File: src/rtl/imem_loader.sv
// imem_loader: writer side of the instruction-memory write port.
//
// Accepts a framed byte stream and turns it into full-word imem writes.
//   Frame: SYNC | ADDR[4] (byte address, LE) | LEN[2] (word count N, LE)
//          | DATA[4N] (LE words) | CHK[1] (XOR of all DATA bytes)
// The core is held (core_run_o low) until a frame completes with a good
// checksum.
//
// Ports
//   clk           rising-edge clock
//   rst           asynchronous reset, active low
//   byte_i        stream byte
//   byte_valid_i  byte_i valid
//   byte_ready_o  always 1 (the loader never back-pressures)
//   mem_addr_o    imem word address of the write
//   mem_wdata_o   imem write data
//   mem_wen_o     imem byte write enables (all lanes together, 1-cycle pulse)
//   core_run_o    fetch-stage PC increment enable
//   busy_o        frame in progress (ADDR, LEN, DATA, CHK)
//   done_o        last frame loaded with a good checksum
//   err_o         last frame rejected (header or checksum)
module imem_loader #(
  parameter int         ADDR_WIDTH = 10,
  parameter int         DATA_WIDTH = 32,
  parameter int         DATA_BYTES = 4,
  parameter logic [7:0] SYNC_BYTE  = 8'hA5
) (
  input  logic                  clk,
  input  logic                  rst,
  input  logic [7:0]            byte_i,
  input  logic                  byte_valid_i,
  output logic                  byte_ready_o,
  output logic [ADDR_WIDTH-1:0] mem_addr_o,
  output logic [DATA_WIDTH-1:0] mem_wdata_o,
  output logic [DATA_BYTES-1:0] mem_wen_o,
  output logic                  core_run_o,
  output logic                  busy_o,
  output logic                  done_o,
  output logic                  err_o
);

  // Header range arithmetic is wide enough that start_word + N never wraps.
  localparam int SUM_W = ADDR_WIDTH + 17;
  localparam int BC_W  = (DATA_BYTES > 1) ? $clog2(DATA_BYTES) : 1;
  localparam logic [SUM_W-1:0] DEPTH   = SUM_W'(1) << ADDR_WIDTH;
  localparam logic [BC_W-1:0]  LAST_BC = BC_W'(DATA_BYTES - 1);

  typedef enum logic [2:0] {
    S_IDLE, S_ADDR, S_LEN, S_DATA, S_CHK, S_DONE, S_ERR
  } state_t;

  state_t state, state_nxt;

  logic                  acc;
  logic [31:0]           addr_buf;
  logic [7:0]            len_lo;
  logic [15:0]           len_full;
  logic [1:0]            hdr_cnt;
  logic [BC_W-1:0]       byte_cnt;
  logic [DATA_WIDTH-9:0] data_buf;
  logic [7:0]            chk_xor;
  logic [15:0]           words_left;
  logic [ADDR_WIDTH-1:0] word_ptr;
  logic [ADDR_WIDTH-1:0] start_word;
  logic                  hdr_bad;

  // Reject misaligned addresses, addresses beyond the imem, and frames that
  // would run past the last word.
  function automatic logic header_bad(input logic [31:0] addr,
                                      input logic [15:0] n);
    logic [SUM_W-1:0] end_word;
    end_word = SUM_W'(addr[ADDR_WIDTH+1:2]) + SUM_W'(n);
    return (addr[1:0] != 2'b00) ||
           ((addr >> (ADDR_WIDTH + 2)) != 32'd0) ||
           (end_word > DEPTH);
  endfunction

  assign byte_ready_o = 1'b1;
  assign acc          = byte_valid_i & byte_ready_o;
  assign len_full     = {byte_i, len_lo};
  assign start_word   = addr_buf[ADDR_WIDTH+1:2];
  assign hdr_bad      = header_bad(addr_buf, len_full);
  assign busy_o       = (state == S_ADDR) || (state == S_LEN) ||
                        (state == S_DATA) || (state == S_CHK);

  always_ff @(posedge clk or negedge rst) begin
    if (!rst) state <= S_IDLE;
    else      state <= state_nxt;
  end

  always_comb begin
    state_nxt = state;
    if (acc) begin
      case (state)
        S_IDLE, S_DONE, S_ERR:
          if (byte_i == SYNC_BYTE) state_nxt = S_ADDR;
        S_ADDR:
          if (hdr_cnt == 2'd3) state_nxt = S_LEN;
        S_LEN:
          if (hdr_cnt == 2'd1) begin
            if (hdr_bad)               state_nxt = S_ERR;
            else if (len_full == 16'd0) state_nxt = S_CHK;
            else                        state_nxt = S_DATA;
          end
        S_DATA:
          if ((byte_cnt == LAST_BC) && (words_left == 16'd1)) state_nxt = S_CHK;
        S_CHK:
          state_nxt = (byte_i == chk_xor) ? S_DONE : S_ERR;
        default:
          state_nxt = S_IDLE;
      endcase
    end
  end

  // Byte capture, word assembly, write issue and status flags. The write is
  // registered, so it lands one cycle after the last byte of a word and
  // overlaps reception of the next word.
  always_ff @(posedge clk or negedge rst) begin
    if (!rst) begin
      addr_buf    <= '0;
      len_lo      <= '0;
      hdr_cnt     <= '0;
      byte_cnt    <= '0;
      data_buf    <= '0;
      chk_xor     <= '0;
      words_left  <= '0;
      word_ptr    <= '0;
      mem_addr_o  <= '0;
      mem_wdata_o <= '0;
      mem_wen_o   <= '0;
      core_run_o  <= 1'b0;
      done_o      <= 1'b0;
      err_o       <= 1'b0;
    end else begin
      mem_wen_o <= '0;
      if (acc) begin
        // Header byte counter restarts on every state change.
        if (state_nxt != state) hdr_cnt <= '0;
        else                    hdr_cnt <= hdr_cnt + 2'd1;

        case (state)
          S_ADDR: addr_buf <= {byte_i, addr_buf[31:8]};
          S_LEN: begin
            if (hdr_cnt == 2'd0) begin
              len_lo <= byte_i;
            end else begin
              word_ptr   <= start_word;
              words_left <= len_full;
              byte_cnt   <= '0;
              chk_xor    <= '0;
            end
          end
          S_DATA: begin
            chk_xor  <= chk_xor ^ byte_i;
            byte_cnt <= byte_cnt + BC_W'(1);
            if (byte_cnt == LAST_BC) begin
              mem_wen_o   <= '1;
              mem_addr_o  <= word_ptr;
              mem_wdata_o <= {byte_i, data_buf};
              word_ptr    <= word_ptr + ADDR_WIDTH'(1);
              words_left  <= words_left - 16'd1;
            end else begin
              data_buf <= {byte_i, data_buf[DATA_WIDTH-9:8]};
            end
          end
          default: ;
        endcase

        if (state_nxt != state) begin
          case (state_nxt)
            S_ADDR: begin
              done_o     <= 1'b0;
              err_o      <= 1'b0;
              core_run_o <= 1'b0;
            end
            S_DONE: begin
              done_o     <= 1'b1;
              core_run_o <= 1'b1;
            end
            S_ERR: begin
              err_o      <= 1'b1;
              core_run_o <= 1'b0;
            end
            default: ;
          endcase
        end
      end
    end
  end

endmodule

File: config.mk
export PLATFORM = ihp-sg13g2
export DESIGN_NAME = imem_loader
export DESIGN_NICKNAME = d
export VERILOG_FILES = /design/src/rtl/imem_loader.sv
export SDC_FILE = /design/constraint.sdc
export NUM_CORES = 1
export LEC_CHECK = 0
export BUFFER_PORTS_ARGS = -buffer_cell sg13g2_buf_4
export CAP_MARGIN = 25
export CORE_ASPECT_RATIO = 1.75
export CORE_MARGIN = 18
export CORE_UTILIZATION = 45
export DETAILED_ROUTE_END_ITERATION = 7
export GPL_TIMING_DRIVEN = 0
export PLACE_DENSITY = 0.74
export SYNTH_ARGS = -nofsm -noshare
export SYNTH_HDL_FRONTEND = slang
export SYNTH_SLANG_ARGS = --single-unit
File: constraint.sdc
create_clock -name clk -period 4.06 [get_ports clk]
set_input_delay 0.812 -clock clk [delete_from_list [all_inputs] [get_ports clk]]
set_output_delay 0.812 -clock clk [all_outputs]
set_load 0.005 [all_outputs]
---- Yosys cells after proc, flatten, opt, wreduce, memory -nomap -nowiden ----
Cells that the tools add are included.
word-level totals
  bits in read-only memories .............. 0
  bits of input ports ..................... 11
  RAM bits ................................ 0
  latch bits .............................. 0
  bits in registers ....................... 154
  memories kept ........................... 0
  word-level logic and storage cells ...... 93
cells by class
  $add $sub $neg .......................... 5
  order comparisons ....................... 1
  bitwise logic cells ..................... 2
  eq/ne operators ......................... 18
  div/mod/pow operators ................... 0
  shift operators ......................... 0
  $mul .................................... 0
  reductions and logical operators ........ 26
  mux-type cells .......................... 26
operators by type and width
  operator                                                         count
  two-way mux 16 bit                                               2
  case mux 16 bit (2 select lines)                                 1
  nonzero test 32 bit                                              1
  two-way mux 3 bit                                                7
  AND reduction 3 bit                                              7
  two-way mux 10 bit                                               2
  case mux 10 bit (2 select lines)                                 1
  adder 10 x 16 -> 17 bit                                          1
  greater-than comparator 17 x 11 -> 1 bit, second input constant  1
  == test 16 x 1 -> 1 bit, second input constant                   1
  zero test 16 bit                                                 1
  case mux 8 bit (2 select lines)                                  1
  subtractor 16 x 1 -> 16 bit, second input constant               1
  == test 3 bit, second input constant                             5
  case mux 3 bit (5 select lines)                                  1
  two-way mux 4 bit                                                3
  adder 10 x 1 -> 10 bit, second input constant                    1
  nonzero test 2 bit                                               5
  == test 8 bit                                                    1
  == test 8 bit, second input constant                             1
  two-way mux 8 bit                                                1
  bitwise XOR 8 bit                                                1
  == test 3 x 1 -> 1 bit, second input constant                    2
  == test 3 x 2 -> 1 bit, second input constant                    2
  18 further kinds                                                 28

---- Depth between registers and ports, before layout ----
Gate-level depths: netlist of the first run.
  depth after elaboration ................. 11
  depth in mapped cells ................... 15
  mapped depth without buffers ............ 12

---- Least setup slack after synthesis of the first run ----
Ideal clock, no wire load.
  path type ............................... input-to-reg
  start point ............................. in byte_i[6]
  end point ............................... reg hdr_cnt[1]
  setup time .............................. 0.117 ns
  path buffers ............................ 2
  path slack .............................. 1.627 ns
  required time ........................... 3.943 ns
  data arrival time ....................... 2.316 ns
  cell stages on the path ................. 14
  path through ............................ buf_4 -> nor4_2 -> and2_1 -> a21oi_1 -> or2_1 -> a221oi_1 -> nor2b_1 -> nand4_1 -> nand3_1 -> mux2_1 -> or2_1 -> buf_4 -> o21ai_1 -> a21o_1
on the way
  word-level cells in the longest chain between the ends .. 9
  elaborated cells on any way between the ends .. 15
ends and longest elaborated chain
  item                                      RTL line  text
  from (decl)                               30        input logic [7:0] byte_i,
  adder 10 x 16 -> 17 bit                   72        end_word = SUM_W'(addr[ADDR_WIDTH+1:2]) + SUM_W'(n);
  greater-than comparator 17 x 11 -> 1 bit  75        (end_word > DEPTH);
  logical OR 1 bit                          74        ((addr >> (ADDR_WIDTH + 2)) != 32'd0) ||
  two-way mux 3 bit                         101       if (hdr_bad) state_nxt = S_ERR;
  two-way mux 3 bit                         100       if (hdr_cnt == 2'd1) begin
  case mux 3 bit (5 select lines) *         94        case (state)
  two-way mux 3 bit *                       93        if (acc) begin
  inequality test 3 bit *                   138       if (state_nxt != state) hdr_cnt <= '0;
  two-way mux 2 bit *                       138
  to (signal assigned)                      139       else hdr_cnt <= hdr_cnt + 2'd1;
  to (decl)                                 58        logic [1:0] hdr_cnt;
Every way passes the cells marked *; elsewhere a longest branch is shown, timed or not.
A chain may end at the register's enable or synchronous reset.

---- Worst setup path after layout of the first run ----
Ends and elaborated chain as after synthesis.

==> results of run 1 <==
## cell type report
cell class                 count  share of cell area
multi-input combinational    477              0.3354
clock inverter                 9            0.002898
inverter                      30            0.009661
sequential                   151              0.4376
buffer                        74             0.04337
clock buffer                  49             0.08899
tie                            1           0.0004294
timing repair buffer         131             0.08158
## worst max-delay path: cells and delay by family
family,cells,cell delay (ns)
AND/OR/NAND/NOR,7,0.99
AO/OA/AOI/OAI,4,0.52
multiplexers,1,0.20
buffers and inverters,3,0.37
## per-stage QoR
stage	hold WS (ns)	worst slack [ns]	power, µW	area (µm²)
final	0.2993	1.412	6258	16900
after global routing	0.3167	1.244	6522	16900
after CTS	0.2994	1.420	6263	16900
after detailed placement	0.2832	1.062	4554	15350
after global placement	0.2815	1.309	4455	14830
after floorplan	0.2632	1.627	4017	13970
## worst paths after layout
path | start | endpoint | slack [ns] | depth (start not counted)
min in group asynchronous | rst | addr_buf[9] | 0.95 | 3
min | word_ptr[7] | word_ptr[7] | 0.30 | 2
min reg2reg | word_ptr[7] | word_ptr[7] | 0.30 | 2
max in group asynchronous | rst | data_buf[16] | 2.34 | 6
max | byte_i[6] | hdr_cnt[1] | 1.41 | 15
max reg2reg | state[1] | data_buf[12] | 1.59 | 15
## state kept, by name (all words and copies together) (netlist names)
signal / cells
addr_buf: 32
byte_cnt: 2
chk_xor: 8
core_run_o: 1
data_buf: 24
done_o: 1
err_o: 1
hdr_cnt: 2
len_lo: 8
mem_addr_o: 10
mem_wdata_o: 32
mem_wen_o: 1
state: 3
word_ptr: 10
words_left: 16
## cells in the mapped netlist, types with 2 or more instances
| master | n |
|---|---|
| nand3b_1 | 5 |
| a21oi_1 | 27 |
| xnor2_1 | 7 |
| nor4_2 | 5 |
| dfrbpq_1 | 151 |
| mux2_1 | 109 |
| a22oi_1 | 22 |
| xor2_1 | 13 |
| nor2b_1 | 2 |
| a21oi_2 | 5 |
| nand4_1 | 12 |
| a221oi_1 | 6 |
| buf_1 | 42 |
| nor2_1 | 37 |
| nand3_1 | 19 |
| nand2_1 | 32 |
| or2_1 | 8 |
| a21o_1 | 15 |
| or3_1 | 2 |
| buf_8 | 4 |
| o21ai_1 | 70 |
| buf_2 | 19 |
| and3_1 | 5 |
| nor4_1 | 18 |
| inv_1 | 30 |
| buf_4 | 8 |
| and2_1 | 11 |
| nor3_1 | 22 |
| nand2b_1 | 16 |
## kinds of logic (layout without fill, tap and decap cells)
logic type | Yosys count | after routing
AOI/OAI and AO/OA | 145 | 145
DFF | 151 | 151
muxes | 110 | 110
and+or+nand+nor | 202 | 202
xor gates and xnor gates | 20 | 20
other | 1 | 1
buffers and inverters | 104 | 293
## power breakdown
group	switching (µW)	total (µW)	internal [µW]
Combinational	723	1490	767
Clock	528	1700	1170
Sequential	259	3070	2810
Total	1510	6260	4750
## per-layer routing
layer   share of wire  up-vias  wire (µm)  global-route usage
Metal5              0        -          0                   0
Metal4          0.076        0       2192             0.01075
Metal3           0.37      243      10680              0.1119
Metal2           0.56     2839      16140              0.2436
Metal1              -     3087          -                   -
==> flow_summary_export.csv, run 1 <==
group,metric,value,unit
run_status,outcome,"finished with violations",
run_status,violations,"max-fanout violations",
finish,area.sequential,0.007397,mm²
yosys,syn-num-nets,744,
yosys,ys_ff_latch,151,
global_route,overflow,0,
finish,final_common_cell,"dfrbpq_1",
route,ant_nets,0,
clock_tree,clk_pin_slew,0.03,ns
setup_path,cp_slowest_cell,"a221oi_1",
yosys,synth.distinct_cells,40,
min_path,hold_path.class,"flop to flop",
setup_path,cp.arrival,2.90,ns
yosys,yosys_warnings,1,
clock_tree,clock-sinks,151,
clock_tree,cts.path.max_buffers,3,
sta,worst_pin_slew,0.2988,ns
place,dp.cells,864,
place,dp_hpwl,22130,µm
yosys,netlist_instances,733,
clock_tree,holdBufCountCts,0,
yosys,netlist_top_cells_area,"dfrbpq_1 53%, mux2_1 14%, o21ai_1 4.5%",
setup_path,path_class,"input port to flop",
sta,skew,0.007417,ns
yosys,yosys.area.top_type,"dfrbpq_1",
yosys,synth_comb_area_leader,"multiplexers",
sta,fmax,0.3776,GHz
sta,period_needed,2.648,ns
yosys,synth_flop_cell,"dfrbpq_1",
finish,most-common-layout-cells,"151 x dfrbpq_1, 114 x buf_1, 109 x mux2_1",
sta,grt_setup_unrepaired,"false",
finish,area_growth,20.99,%
setup_path,cpPeakStageDelay,0.23,ns
sta,period_share,0.6523,
finish,multiInputGateArea,0.005670,mm²
setup_path,crit_fanout,8,
yosys,synth_compound_area_frac,0.1051,
global_route,grt_pass1_vias,6132,
pwr,ir_drop,5034,µV
clock_tree,postCtsSetupRepairBufs,0,
route,num_vias,6169,
clock_tree,cts_buffers,49,
sta,slew_violations,0,
finish,fin_nets,926,
floorplanning,io_pins,62,
finish,utilization,0.5533,
sta,max_slew_margin,0.8808,
floorplanning,start_util,0.4574,
floorplanning,die_h,269.1,µm
yosys,muxShareOfSynthArea,0.1430,
clock_tree,cts_tree,"built",
yosys,synthXorXnorAreaFrac,0.02078,
yosys,synth_top_area_frac,0.5295,
sta,finalHoldViolations,0,
place,port-buffer-count,59,
route,routed_wl,29010,µm
clock_tree,cts-root-buf,"buf_8",
place,gp_congestion,0.4940,
sta,drv_fanout,1,
clock_tree,clk_latency,0.37,ns
yosys,synth_area,0.01397,mm²
route,wire_per_inst,31.47,µm
pwr,powerDensity,370.3,mW/mm²
floorplanning,core_area,0.03055,mm²
route,viasPerCell,6.691,
clock_tree,h-tree-depth,5,
sta,setup_tns,0,ns
yosys,syn_area_per_cell,19.06,µm²
global_route,antenna_found_initial,0,
run,maxCapViolations,0,
route,drc,0,
route,drtPass1Iterations,4,
global_route,grt_max_degree,17,
finish,drive_gt1_frac,0.1703,
setup_path,critPathRequiredTime,4.31,ns
global_route,grt_use_total,0.08753,
global_route,grt_pass1_wl,44470,µm
setup_path,startpoint_type,"input port",
floorplanning,die_x,169.2,µm
sta,finalSetupViolations,0,
floorplanning,die_area,0.04553,mm²
floorplanning,well_tap_count,0,
floorplanning,row_count,61,
setup_path,end_kind,"flop",
finish,antenna_cells,0,
setup_path,path_cells,"buf_4, buf_1, nor4_2, and2_1, a21oi_1, or2_1, a221oi_1, nor2b_1, nand4_1, nand3_1, mux2_1, or2_1, buf_4, o21ai_1, a21o_1",
finish,nFillCells,1591,
pwr,power_leakage,0.9841,µW
yosys,ys_seq_area_frac,0.5295,
yosys,yosys.area_share.simple,0.1369,
finish,layout.cells.non_filler,922,
route,drt_iter0_markers,437,
clock_tree,cts-resized-gates,0,
Note: power is estimated with default switching activity, not from simulation.
==> inputs of run 2 (changes only) <==
--- a/config.mk
+++ b/config.mk
@@ -12,7 +12,7 @@
 export CORE_UTILIZATION = 45
 export DETAILED_ROUTE_END_ITERATION = 7
 export GPL_TIMING_DRIVEN = 0
-export PLACE_DENSITY = 0.74
+export PLACE_DENSITY = 0.77
 export SYNTH_ARGS = -nofsm -noshare
 export SYNTH_HDL_FRONTEND = slang
 export SYNTH_SLANG_ARGS = --single-unit
==> constraint.sdc (replaced) <==
create_clock -name clk -period 2.2 [get_ports clk]
set_input_delay 0.44 -clock clk [delete_from_list [all_inputs] [get_ports clk]]
set_output_delay 0.44 -clock clk [all_outputs]
set_load 0.005 [all_outputs]
==> run 2 against run 1 <==
  * The flow still finishes with violations (max-fanout violations)
  * Count of clock-buffer cells in the layout did not move
  * Largest power group unchanged
  * Clock skew rose by 0.0064 ns
  * Worst hold slack got worse by 0.022 ns
  * Largest cell class unchanged
==> flow_summary_export.csv, run 2 (synthesis gave the netlist of run 1 again) <==
group,metric,value,unit
run_status,outcome,"finished with violations",
run_status,violations,"max-fanout violations",
global_route,grt_max_degree,17,
sta,grt_setup_unrepaired,"true",
clock_tree,clock-sinks,151,
setup_path,path_class,"flop to flop",
sta,finalSetupViolations,0,
pwr,powerDensity,683.5,mW/mm²
setup_path,crit_family,"simple AND/OR/NAND/NOR gates",
sta,period_needed,2.197,ns
global_route,gr-usage-metal3,0.1120,
floorplanning,well_tap_count,0,
global_route,overflow,0,
floorplanning,core_area,0.03055,mm²
finish,most-common-layout-cells,"150 x dfrbpq_1, 109 x mux2_1, 101 x buf_1",
sta,period_share,0.9988,
clock_tree,cts-root-buf,"buf_8",
sta,setup_tns,0,ns
setup_path,critical_path_buf_inv_count,4,
finish,final_common_cell,"dfrbpq_1",
sta,fmax,0.4551,GHz
global_route,grt-busiest-layer,"Metal2",
sta,finalHoldViolations,0,
route,ant_nets,0,
sta,slew_violations,0,
route,drt_iter0_markers,479,
floorplanning,start_util,0.4574,
setup_path,crit_fanout,8,
global_route,antenna_found_initial,0,
finish,antenna_cells,0,
clock_tree,clk_latency,0.37,ns
floorplanning,die_area,0.04553,mm²
pwr,power_leakage,0.9760,µW
setup_path,end_kind,"flop",
sta,skew,0.01383,ns
clock_tree,cts_tree,"built",
sta,worst_pin_slew,0.2687,ns
run,maxCapViolations,0,
place,port-buffer-count,59,
finish,area_growth,22.49,%
sta,max_slew_margin,0.8928,
setup_path,cpPeakStageDelay,0.19,ns
clock_tree,cts.path.max_buffers,3,
global_route,use_metal4,0.01283,
clock_tree,holdBufCountCts,0,
place,dp_hpwl,22060,µm
finish,drive_gt1_frac,0.1998,
clock_tree,clk_pin_slew,0.03,ns
sta,drv_fanout,1,
finish,reg.largest.list,"addr_buf x32, mem_wdata_o x32, data_buf x24",
setup_path,cp.arrival,2.45,ns
clock_tree,h-tree-depth,5,
route,drtPass1Iterations,5,
setup_path,startpoint_type,"flop",
pwr,ir_drop,6993,µV
global_route,grt_pass1_vias,6282,
floorplanning,die_x,169.2,µm
setup_path,path_cells,"buf_8, buf_2, a21oi_1, o21ai_1, buf_4, nor4_1, nor4_1, nand4_1, and4_2, nand4_1, nand3_1, mux2_1, or2_1, buf_4, o21ai_1, a21o_1",
pwr,power,11700,µW
place,gp_congestion,0.4861,
finish,fin_nets,935,
floorplanning,die_h,269.1,µm
route,wire_per_inst,32.09,µm
min_path,hold_path.class,"input port to flop",
clock_tree,cts_buffers,49,
setup_path,critPathRequiredTime,2.45,ns
setup_path,cp_slowest_cell,"nand4_1",
floorplanning,row_count,61,
route,num_vias,6420,
global_route,grt_util_metal2,0.2465,
floorplanning,io_pins,62,
route,routed_wl,29870,µm
route,viasPerCell,6.896,
global_route,grt_use_total,0.08868,
route,drc,0,
global_route,grt_pass1_wl,45380,µm
==> run 2: cell count changes in the layout (fill, tap and decap cells not counted), moves of 3 or more <==
| cell | previous run | this run |
|---|---|---|
| nor4_2 | 5 | 8 |
| nor4_1 | 18 | 15 |
| buf_1 | 114 | 101 |
| buf_2 | 19 | 32 |
| buf_4 | 67 | 75 |
==> run 2: path summary, 6_finish.rpt <==
kind	from	endpoint	slack (ns)	depth (start not counted)
min reg2reg	word_ptr[7]	word_ptr[7]	0.29	2
min	byte_i[6]	mem_wdata_o[30]	0.28	2
max	len_lo[4]	hdr_cnt[1]	0.003	16
max in group asynchronous	rst	data_buf[18]	0.82	6
max reg2reg	len_lo[4]	hdr_cnt[1]	0.003	16
min in group asynchronous	rst	mem_wdata_o[1]	0.63	3
==> run 2: routing by layer <==
metal   share of wire  routed length [µm]  vias up
Metal4          0.086                2558        7
Metal2           0.55               16310     3024
Metal1              -                   -     3094
Metal3           0.37               10980      295
Metal5        0.00090                  27        -
==> run 2: power by group <==
| group | internal, µW | total (µW) | switching [µW] |
|---|---|---|---|
| Clock | 2170 | 3150 | 986 |
| Sequential | 5180 | 5660 | 482 |
| Combinational | 1500 | 2880 | 1390 |
| Total | 8840 | 11700 | 2850 |
==> run 2: cell type report <==
class                           count  area [µm²]
Multi-Input combinational cell    477        5715
Clock buffer                       49        1504
Sequential cell                   151        7399
Clock inverter                      9       48.99
Buffer                             74       743.9
Inverter                           30       163.3
Fill cell                        1574       13430
Tie cell                            1       7.258
Timing Repair Buffer              140        1531
==> run 2: through the flow <==
step	util	area, µm²	setup slack (ns)	cells	hold WS, ns
floorplan	-	13970	0.1387	733	0.2632
global placement	0.4854	14830	-0.1877	792	0.2781
detailed placement	0.5020	15340	-0.4818	862	0.2876
CTS	0.5564	17000	0.01117	925	0.2725
global route	0.5602	17110	-0.07023	931	0.2371
finish	0.5602	17110	0.002613	931	0.2777
==> run 2: what timing repair did <==
item | CTS | global route
pin swaps | 9 | 13
endpoints found under the setup margin | 53 | 53
hold endpoints to repair | 0 | 0
setup buffers | 5 | 6
gates resized for setup | 19 | 18
==> inputs of run 3 (changes only) <==
==> config.mk (replaced) <==
export PLATFORM = ihp-sg13g2
export DESIGN_NAME = imem_loader
export DESIGN_NICKNAME = d
export VERILOG_FILES = /design/src/rtl/imem_loader.sv
export SDC_FILE = /design/constraint.sdc
export NUM_CORES = 1
export LEC_CHECK = 0
export BUFFER_PORTS_ARGS = -buffer_cell sg13g2_buf_2
export CAP_MARGIN = 25
export CELL_PAD_IN_SITES_DETAIL_PLACEMENT = 1
export CELL_PAD_IN_SITES_GLOBAL_PLACEMENT = 1
export CORE_ASPECT_RATIO = 1.75
export CORE_MARGIN = 18
export CORE_UTILIZATION = 45
export DETAILED_ROUTE_END_ITERATION = 7
export GPL_TIMING_DRIVEN = 0
export PLACE_DENSITY = 0.88
export SYNTH_ARGS = -nofsm -noshare
export SYNTH_HDL_FRONTEND = slang
export SYNTH_SLANG_ARGS = --single-unit
==> run 3 against run 2 <==
  * The flow still finishes with violations (max-fanout violations)
  * Non-clock buffer count increased by 16
  * Worst hold slack improved by 0.013 ns
  * Clock power hardly changed
  * Critical path depth down 3
  * Sequential power is 2% higher
  * Wire length grew 19%
  * Count of clock-buffer cells in the layout stayed put
  * Via count increased by 4.6%
  * Register-to-register slack about the same
  * Final area is 0.61% lower
==> flow_summary_export.csv, run 3 (synthesis gave the netlist of run 1 again) <==
group,metric,value,unit
sta,finalSetupViolations,0,
min_path,hold_depth,2,
sta,skew,0.009599,ns
floorplanning,io_pins,62,
min_path,hold_path.class,"input port to flop",
place,dp_hpwl,24230,µm
sta,finalHoldViolations,0,
finish,final_common_cell,"dfrbpq_1",
floorplanning,die_x,169.2,µm
sta,period_share,0.9941,
sta,drv_fanout,1,
route,drtPass1Iterations,7,
route,wl_metal4,2648,µm
pwr,powerDensity,701.7,mW/mm²
finish,fin_nets,951,
finish,area_growth,21.74,%
sta,period_needed,2.187,ns
route,wire_per_inst,37.42,µm
pwr,ir_drop,5751,µV
finish,utilization,0.5568,
floorplanning,die_h,269.1,µm
floorplanning,start_util,0.4574,
sta,grt_setup_unrepaired,"true",
clock_tree,cts.path.max_buffers,3,
finish,final_area,0.01701,mm²
sta,fmax,0.4572,GHz
route,num_vias,6715,
clock_tree,cts_tree,"built",
global_route,overflow,0,
clock_tree,h-tree-depth,5,
setup_path,crit_fanout,5,
clock_tree,cts-root-buf,"buf_8",
global_route,grt_pass1_wl,52240,µm
finish,area.sequential,0.007410,mm²
run,maxCapViolations,0,
finish,nFillCells,1932,
clock_tree,cts_buffers,49,
place,gp_congestion,0.4761,
global_route,grt_max_degree,17,
route,drt_iter0_markers,510,
finish,multiInputGateArea,0.005792,mm²
setup_path,cp.arrival,2.44,ns
floorplanning,core_area,0.03055,mm²
setup_path,rr_worst_depth,13,
run_status,violations,"max-fanout violations",
clock_tree,clock-sinks,151,
place,port-buffer-count,59,
route,viasPerCell,7.091,
setup_path,end_kind,"flop",
sta,max_slew_margin,0.8929,
finish,reg.largest.list,"addr_buf x32, mem_wdata_o x32, data_buf x24",
sta,worst_pin_slew,0.2686,ns
setup_path,path_class,"flop to flop",
clock_tree,clk_pin_slew,0.03,ns
finish,most-common-layout-cells,"144 x dfrbpq_1, 124 x buf_1, 109 x mux2_1",
route,wl_metal2,20550,µm
pwr,power,11940,µW
finish,antenna_cells,0,
floorplanning,well_tap_count,0,
clock_tree,clk_latency,0.37,ns
finish,drive_gt1_frac,0.2101,
floorplanning,die_area,0.04553,mm²
setup_path,critPathRequiredTime,2.46,ns
pwr,power_leakage,0.8715,µW
route,routed_wl,35440,µm
run_status,outcome,"finished with violations",
setup_path,startpoint_type,"flop",
place,place_area,0.01501,mm²
route,drc,0,
global_route,grt_use_total,0.1046,
route,metal3_length,12230,µm
global_route,antenna_found_initial,0,
global_route,grt_pass1_vias,6627,
route,ant_nets,0,
sta,slew_violations,0,
floorplanning,row_count,61,
sta,hold_slack,0.2908,ns
sta,setup_tns,0,ns
## run 3: cell types whose count changed in the layout (fill, tap and decap cells not counted), moves of 3 or more
cell,before,now
nor4_1,15,12
dfrbpq_1,150,144
buf_4,75,15
nor4_2,8,11
nor2_2,2,6
buf_1,101,124
buf_2,32,83
nor2_1,36,32
dfrbpq_2,1,7
## run 3: final timing paths
kind | start | end | slack, ns
min reg2reg | word_ptr[7] | word_ptr[7] | 0.30
min | byte_i[6] | mem_wdata_o[30] | 0.29
max in group asynchronous | rst | addr_buf[30] | 0.67
max reg2reg | len_lo[1] | hdr_cnt[1] | 0.01
max | len_lo[1] | hdr_cnt[1] | 0.01
min in group asynchronous | rst | len_lo[7] | 0.67
## run 3: layout make-up
class	count	share of cell area
sequential	151	0.4357
multi-input combinational	477	0.3405
clock buffer	49	0.08844
timing repair buffer	164	0.08492
buffer	66	0.03744
inverter	30	0.009708
clock inverter	9	0.002880
tie	1	0.0004267
## run 3: per-stage QoR
stage	cells	worst slack [ns]
3_5_place_dp	861	-0.4857
3_3_place_gp	792	-0.3904
4_1_cts	931	0.004118
2_1_floorplan	733	0.1387
5_1_grt	947	-0.08398
6_report	947	0.01289
## run 3: metal layers
layer | vias up | share of wire | GRT usage
Metal5 | - | 0.00025 | 0
Metal2 | 3284 | 0.58 | 0.3056
Metal3 | 294 | 0.35 | 0.1248
Metal4 | 4 | 0.075 | 0.009669
Metal1 | 3133 | - | -
## run 3: repair_timing
action | CTS | global route
pin swaps | 15 | 31
cloned | 0 | 0
resized for setup | 44 | 30
hold buffers | 0 | 0
setup buffers | 14 | 24
endpoints found under the setup margin | 56 | 53
## run 3: critical path, cell delays in order (launching register included)
cell	delay [ns]
dfrbpq_2	0.22
a22oi_1	0.14
or4_2	0.29
a21oi_2	0.11
nor2_1	0.07
xnor2_1	0.10
and4_2	0.25
nand4_1	0.12
nand3_1	0.12
mux2_1	0.20
or2_1	0.13
buf_8	0.09
o21ai_1	0.10
a21o_1	0.12
## run 3: power breakdown
| group | switching, µW | internal [µW] | total [µW] |
|---|---|---|---|
| Clock | 1010 | 2170 | 3170 |
| Combinational | 1550 | 1460 | 3010 |
| Sequential | 566 | 5190 | 5750 |
